==> src/rtl/ssp_pkg.sv <==
// Shared types and constants for the SSP processor-interface arbiter.
package ssp_pkg;

   typedef enum logic [1:0] {
      StIdle   = 2'd0,
      StStall  = 2'd1,
      StAccess = 2'd2,
      StResp   = 2'd3
   } ssp_state_e;

   localparam int unsigned StallLimitDefault = 64;

   // Stall counter is at least 8 bits wide and always wide enough to hold the limit.
   function automatic int unsigned stall_cnt_width(input int unsigned limit);
      int unsigned w;
      w = $clog2(limit + 1);
      return (w < 8) ? 8 : w;
   endfunction

endpackage

==> src/rtl/ssp_arb_pick.sv <==
// Combinational winner selection: round-robin between two requesters, with an
// RX-full override that favours a lone reader so the RX FIFO drains.
module ssp_arb_pick (
   input  logic [1:0] valid_i,
   input  logic [1:0] write_i,
   input  logic       rx_full_i,
   input  logic       last_i,
   output logic       win_o,
   output logic       any_o
);

   logic one_reader;

   always_comb begin
      one_reader = write_i[0] ^ write_i[1];
      any_o      = |valid_i;
      if (valid_i == 2'b11) begin
         // With exactly one reader, index of the reader equals write_i[0].
         if (rx_full_i && one_reader) begin
            win_o = write_i[0];
         end else begin
            win_o = ~last_i;
         end
      end else begin
         win_o = valid_i[1];
      end
   end

endmodule

==> src/rtl/ssp_arbiter.sv <==
// Two-requester arbiter in front of an SSP processor interface.
// Optional TX-stall watchdog enabled by defining SSP_ARB_WDT_EN.
module ssp_arbiter
   import ssp_pkg::*;
#(
   parameter int unsigned STALL_LIMIT = StallLimitDefault
) (
   input  logic       PCLK,
   input  logic       CLEAR_B,
   input  logic       REQ0_VALID,
   input  logic       REQ0_WRITE,
   input  logic [7:0] REQ0_WDATA,
   output logic       REQ0_READY,
   output logic [7:0] REQ0_RDATA,
   output logic       REQ0_ERR,
   input  logic       REQ1_VALID,
   input  logic       REQ1_WRITE,
   input  logic [7:0] REQ1_WDATA,
   output logic       REQ1_READY,
   output logic [7:0] REQ1_RDATA,
   output logic       REQ1_ERR,
   output logic       PSEL,
   output logic       PWRITE,
   output logic [7:0] PWDATA,
   input  logic [7:0] PRDATA,
   input  logic       SSPTXINTR,
   input  logic       SSPRXINTR
);

   ssp_state_e state_q, state_d;
   logic       win_q, win_d;
   logic       last_q, last_d;
   logic       psel_q, psel_d;
   logic       pwrite_q, pwrite_d;
   logic [7:0] pwdata_q, pwdata_d;
   logic [1:0] ready_q, ready_d;
   logic [7:0] rdata_q, rdata_d;

   logic [1:0] valid;
   logic [1:0] write;
   logic       pick_win;
   logic       pick_any;
   logic [7:0] wdata_pick;
   logic [7:0] wdata_held;

   assign valid = {REQ1_VALID, REQ0_VALID};
   assign write = {REQ1_WRITE, REQ0_WRITE};

   ssp_arb_pick u_pick (
      .valid_i   (valid),
      .write_i   (write),
      .rx_full_i (SSPRXINTR),
      .last_i    (last_q),
      .win_o     (pick_win),
      .any_o     (pick_any)
   );

`ifdef SSP_ARB_WDT_EN
   localparam int unsigned CntW = stall_cnt_width(STALL_LIMIT);
   logic [CntW-1:0] cnt_q, cnt_d, cnt_inc;
   logic [1:0]      err_q, err_d;
   assign cnt_inc = cnt_q + CntW'(1);
`else
   logic unused_stall_limit;
   assign unused_stall_limit = ^STALL_LIMIT;
`endif

   always_comb begin
      state_d    = state_q;
      win_d      = win_q;
      last_d     = last_q;
      psel_d     = 1'b0;
      pwrite_d   = pwrite_q;
      pwdata_d   = pwdata_q;
      ready_d    = 2'b00;
      rdata_d    = rdata_q;
      wdata_pick = pick_win ? REQ1_WDATA : REQ0_WDATA;
      wdata_held = win_q ? REQ1_WDATA : REQ0_WDATA;
`ifdef SSP_ARB_WDT_EN
      cnt_d      = cnt_q;
      err_d      = 2'b00;
`endif
      unique case (state_q)
         StIdle: begin
`ifdef SSP_ARB_WDT_EN
            cnt_d = '0;
`endif
            if (pick_any) begin
               win_d  = pick_win;
               last_d = pick_win;
               if (write[pick_win] && SSPTXINTR) begin
                  state_d = StStall;
               end else begin
                  state_d  = StAccess;
                  psel_d   = 1'b1;
                  pwrite_d = write[pick_win];
                  pwdata_d = wdata_pick;
               end
            end
         end
         StStall: begin
            if (!SSPTXINTR) begin
               state_d  = StAccess;
               psel_d   = 1'b1;
               pwrite_d = write[win_q];
               pwdata_d = wdata_held;
`ifdef SSP_ARB_WDT_EN
            end else if (cnt_inc >= CntW'(STALL_LIMIT)) begin
               // Give up on the write: complete it with an error and no PSEL.
               state_d        = StResp;
               ready_d[win_q] = 1'b1;
               err_d[win_q]   = 1'b1;
            end else begin
               cnt_d = cnt_inc;
`endif
            end
         end
         StAccess: begin
            state_d        = StResp;
            ready_d[win_q] = 1'b1;
            if (!pwrite_q) begin
               rdata_d = PRDATA;
            end
         end
         StResp: begin
            state_d = StIdle;
         end
         default: begin
            state_d = StIdle;
         end
      endcase
   end

   always_ff @(posedge PCLK or negedge CLEAR_B) begin
      if (!CLEAR_B) begin
         state_q  <= StIdle;
         win_q    <= 1'b0;
         last_q   <= 1'b1;
         psel_q   <= 1'b0;
         pwrite_q <= 1'b0;
         pwdata_q <= 8'h00;
         ready_q  <= 2'b00;
         rdata_q  <= 8'h00;
`ifdef SSP_ARB_WDT_EN
         cnt_q    <= '0;
         err_q    <= 2'b00;
`endif
      end else begin
         state_q  <= state_d;
         win_q    <= win_d;
         last_q   <= last_d;
         psel_q   <= psel_d;
         pwrite_q <= pwrite_d;
         pwdata_q <= pwdata_d;
         ready_q  <= ready_d;
         rdata_q  <= rdata_d;
`ifdef SSP_ARB_WDT_EN
         cnt_q    <= cnt_d;
         err_q    <= err_d;
`endif
      end
   end

   assign PSEL       = psel_q;
   assign PWRITE     = pwrite_q;
   assign PWDATA     = pwdata_q;
   assign REQ0_READY = ready_q[0];
   assign REQ1_READY = ready_q[1];
   assign REQ0_RDATA = rdata_q;
   assign REQ1_RDATA = rdata_q;
`ifdef SSP_ARB_WDT_EN
   assign REQ0_ERR   = err_q[0];
   assign REQ1_ERR   = err_q[1];
`else
   assign REQ0_ERR   = 1'b0;
   assign REQ1_ERR   = 1'b0;
`endif

endmodule

==> config.mk <==
export PLATFORM = ihp-sg13g2
export DESIGN_NAME = ssp_arbiter
export DESIGN_NICKNAME = d
export VERILOG_FILES = /design/src/rtl/ssp_pkg.sv /design/src/rtl/ssp_arb_pick.sv /design/src/rtl/ssp_arbiter.sv
export SDC_FILE = /design/constraint.sdc
export NUM_CORES = 1
export LEC_CHECK = 0
export BUFFER_PORTS_ARGS = -buffer_cell sg13g2_buf_2
export CAP_MARGIN = 20
export CORE_MARGIN = 25
export CORE_UTILIZATION = 35
export CTS_BUF_LIST = sg13g2_buf_8
export DETAILED_ROUTE_END_ITERATION = 8
export PLACE_DENSITY = 0.61
export SETUP_SLACK_MARGIN = 0.02
export SLEW_MARGIN = 20
export SYNTH_ARGS = -nofsm -noshare
export SYNTH_HDL_FRONTEND = slang
export SYNTH_SLANG_ARGS = --single-unit
==> constraint.sdc <==
create_clock -name PCLK -period 1.05 [get_ports PCLK]
set_input_delay 0.105 -clock PCLK [delete_from_list [all_inputs] [get_ports PCLK]]
set_output_delay 0.105 -clock PCLK [all_outputs]
set_load 0.03 [all_outputs]
==> flow_metrics.env <==
export IMPL_grt_pass1_wl_um=7310
export IMPL_htree_levels=2
export IMPL_hold_violations=0
export IMPL_wl_metal4_um=108
export IMPL_ys_ff_latch=24
export IMPL_slew_limit_headroom=0.906
export IMPL_slowest_stage="dfrbpq_2"
export IMPL_clk_pin_slew_worst_paths_ps=30
export IMPL_outcome="finished, final reports clean"
export IMPL_cts_sinks=24
export IMPL_via_count=974
export IMPL_hold_path_class="in -> reg"
export IMPL_dr_pass1_iters=4
export IMPL_post_drt_wl_per_cell_um=27.5
export IMPL_route_detailed_drc=0
export IMPL_antenna_found_initial=0
export IMPL_fin_tns_setup_ps=0
export IMPL_peakVddDrop_mv=14.7
export IMPL_start_util=0.368
export IMPL_placed_area_um2=2760
export IMPL_grt_pass1_vias=1084
export IMPL_grt_max_degree=9
export IMPL_final_period_utilization=0.989
export IMPL_grt_usage=0.0411
export IMPL_wl_metal3_um=2310
export IMPL_crit_fanout=8
export IMPL_synth_warnings=1
export IMPL_tap_cells=0
export IMPL_syn_avg_cell_area_um2=20.8
export IMPL_critPathCaptureType="register"
export IMPL_synth_area_leaders="dfrbpq_1 54%, mux2_1 22%, buf_1 3.4%, a21oi_1 2.9%, buf_8 2.2%"
export IMPL_diodes=0
export IMPL_ant_nets=0
export IMPL_syn_to_final_growth_pct=35.9
export IMPL_hold_buffers=0
export IMPL_cts_tree="done"
export IMPL_startpoint_type="register"
export IMPL_ioPinCount=62
export IMPL_netlist_instances=104
export IMPL_finalCriticalPeriod_ps=1040
export IMPL_ys_types=21
export IMPL_dieArea_um2=16500
export IMPL_die_width_um=129
export IMPL_die_height_um=129
export IMPL_leakagePower_nw=204
export IMPL_power_w=0.00462
export IMPL_vias_per_cell=5.35
export IMPL_fmax_ghz=0.963
export IMPL_dp_slack_ps=-67.0
export IMPL_overflow=0
export IMPL_final_nets=213
export IMPL_netlist_area_um2=2160
export IMPL_setup_viol=0
export IMPL_finClkSkew_ps=1.66
export IMPL_synth_seq_area_share=0.543
export IMPL_core_area_um2=5880
export IMPL_max_stage_delay_ps=190
export IMPL_port_buffers=59
export IMPL_critical_path_class="reg -> reg"
export IMPL_placementRows=20
export IMPL_drtIter0Drc=79
export IMPL_netlist_area_leader_share=0.543
export IMPL_clock_latency_ps=140
export IMPL_gp_congestion=0.591
export IMPL_routed_wl_um=5010
export IMPL_crit_chain="buf_1 > buf_1 > or3_2 > o21ai_1 > buf_2 > buf_8 > mux2_1"
export IMPL_critPathArrivalTime_ps=1060
export IMPL_root_buffer="buf_8"
export IMPL_metal2_length_um=2590
export IMPL_tightest_slew_ps=236
export IMPL_maxCapViolCount=0
export IMPL_dp_final_hpwl_um=4280
export IMPL_fin_ws_ps=11.5
export IMPL_drv_fanout=0
export IMPL_fin_area_um2=2940
export IMPL_critPathMostFrequentCell="buf_1"
export IMPL_final_util=0.500
export IMPL_rsz0062_at_grt="yes"
export IMPL_max_clock_path_buffers=2
export IMPL_yosys_area_top_type="dfrbpq_1"
export IMPL_cp_data_required_time_ps=1070
export IMPL_cts_inserted_buffers=5
export IMPL_power_density_nw_per_um2=1570
export IMPL_slew_violations=0
export IMPL_drive_gt1_frac=0.434
-- where the power goes --
part / switching, W / total (W) / internal, W
Combinational: 0.00102 / 0.00199 / 0.000968
Clock: 0.000223 / 0.000583 / 0.000360
Sequential: 0.000165 / 0.00205 / 0.00189
-- synth_stat cells (all sizes together) --
| cell type | n |
|---|---|
| a21o | 2 |
| nand2b | 4 |
| nand3b | 2 |
| nor2 | 7 |
| dfrbpq | 24 |
| o21ai | 3 |
| or2 | 3 |
| or3 | 2 |
| buf | 12 |
| inv | 4 |
| a22oi | 2 |
| nand2 | 3 |
| tielo | 1 |
| nand3 | 1 |
| mux2 | 27 |
| a21oi | 7 |
-- cells by family after synthesis --
kind of cell    after synthesis  synth area share
buf+inv                      16            0.0654
simple gates                 22            0.0972
compound gates               14            0.0637
flops                        24             0.543
other cells                   1           0.00335
mux                          27             0.227
-- placed cells by master (no fill, tap or decap), drive strengths merged --
| master | Yosys | routed |
|---|---|---|
| a21oi | 7 | 7 |
| nand2b | 4 | 4 |
| mux2 | 27 | 27 |
| or3 | 2 | 2 |
| tielo | 1 | 2 |
| nand3 | 1 | 1 |
| nand3b | 2 | 2 |
| a22oi | 2 | 2 |
| or2 | 3 | 3 |
| inv | 4 | 7 |
| nand2 | 3 | 3 |
| a21o | 2 | 2 |
| dfrbpq | 24 | 24 |
| o21ai | 3 | 3 |
| nor2 | 7 | 7 |
| buf | 12 | 86 |
-- final timing paths --
kind | from | to | slack (ps) | depth (start not counted)
min reg2reg | PWDATA[7] | PWDATA[7] | 310 | 1
max in group asynchronous | CLEAR_B | state_q[0] | 540 | 2
min | PRDATA[0] | REQ0_RDATA[0] | 160 | 2
min in group asynchronous | CLEAR_B | PWDATA[3] | 200 | 1
max | state_q[1] | PWDATA[4] | 10 | 7
max reg2reg | state_q[1] | PWDATA[4] | 10 | 7
-- area by class of cell --
cell class	count	area (µm²)
inverters	4	21.8
multi-input cells	63	840
flip-flops and latches	24	1180
clock inverters	3	16.3
fillers	342	2940
repair buffers	81	749
tie cells	2	14.5
clock buffers	5	118
-- critical path: cells and delay by family, from the launching register on --
family / cells / cell delay, ps
muxes: 1 / 150
AOI/OAI and AO/OA: 1 / 50
DFF: 1 / 190
and+or+nand+nor: 1 / 190
buffers and inverters: 4 / 350
-- what timing repair did --
item | in CTS | in global routing
endpoints found under the setup margin | 9 | 9
gates resized for setup | 2 | 1
setup buffers | 4 | 2
pin swaps | 1 | 4
-- per-layer routing --
layer | part of all wire | vias up | GRT usage
Metal5 | 0 | - | 0
Metal4 | 0.022 | 0 | 0.000577
Metal3 | 0.46 | 24 | 0.0673
Metal2 | 0.52 | 428 | 0.100
Metal1 | - | 522 | -
-- state kept, by name, indices dropped and copies added (netlist names) --
signal      flops
state_q         2
PWDATA          8
REQ0_RDATA      8
PWRITE          1
win_q           1
last_q          1
PSEL            1
ready_q         2
-- stage by stage --
stage	hold WS, ps	std cells
finish	155	182
floorplan	202	105
global route	153	182
global placement	299	168
CTS	150	180
detailed placement	297	168
No activity file was read; power rests on OpenSTA's default activity.
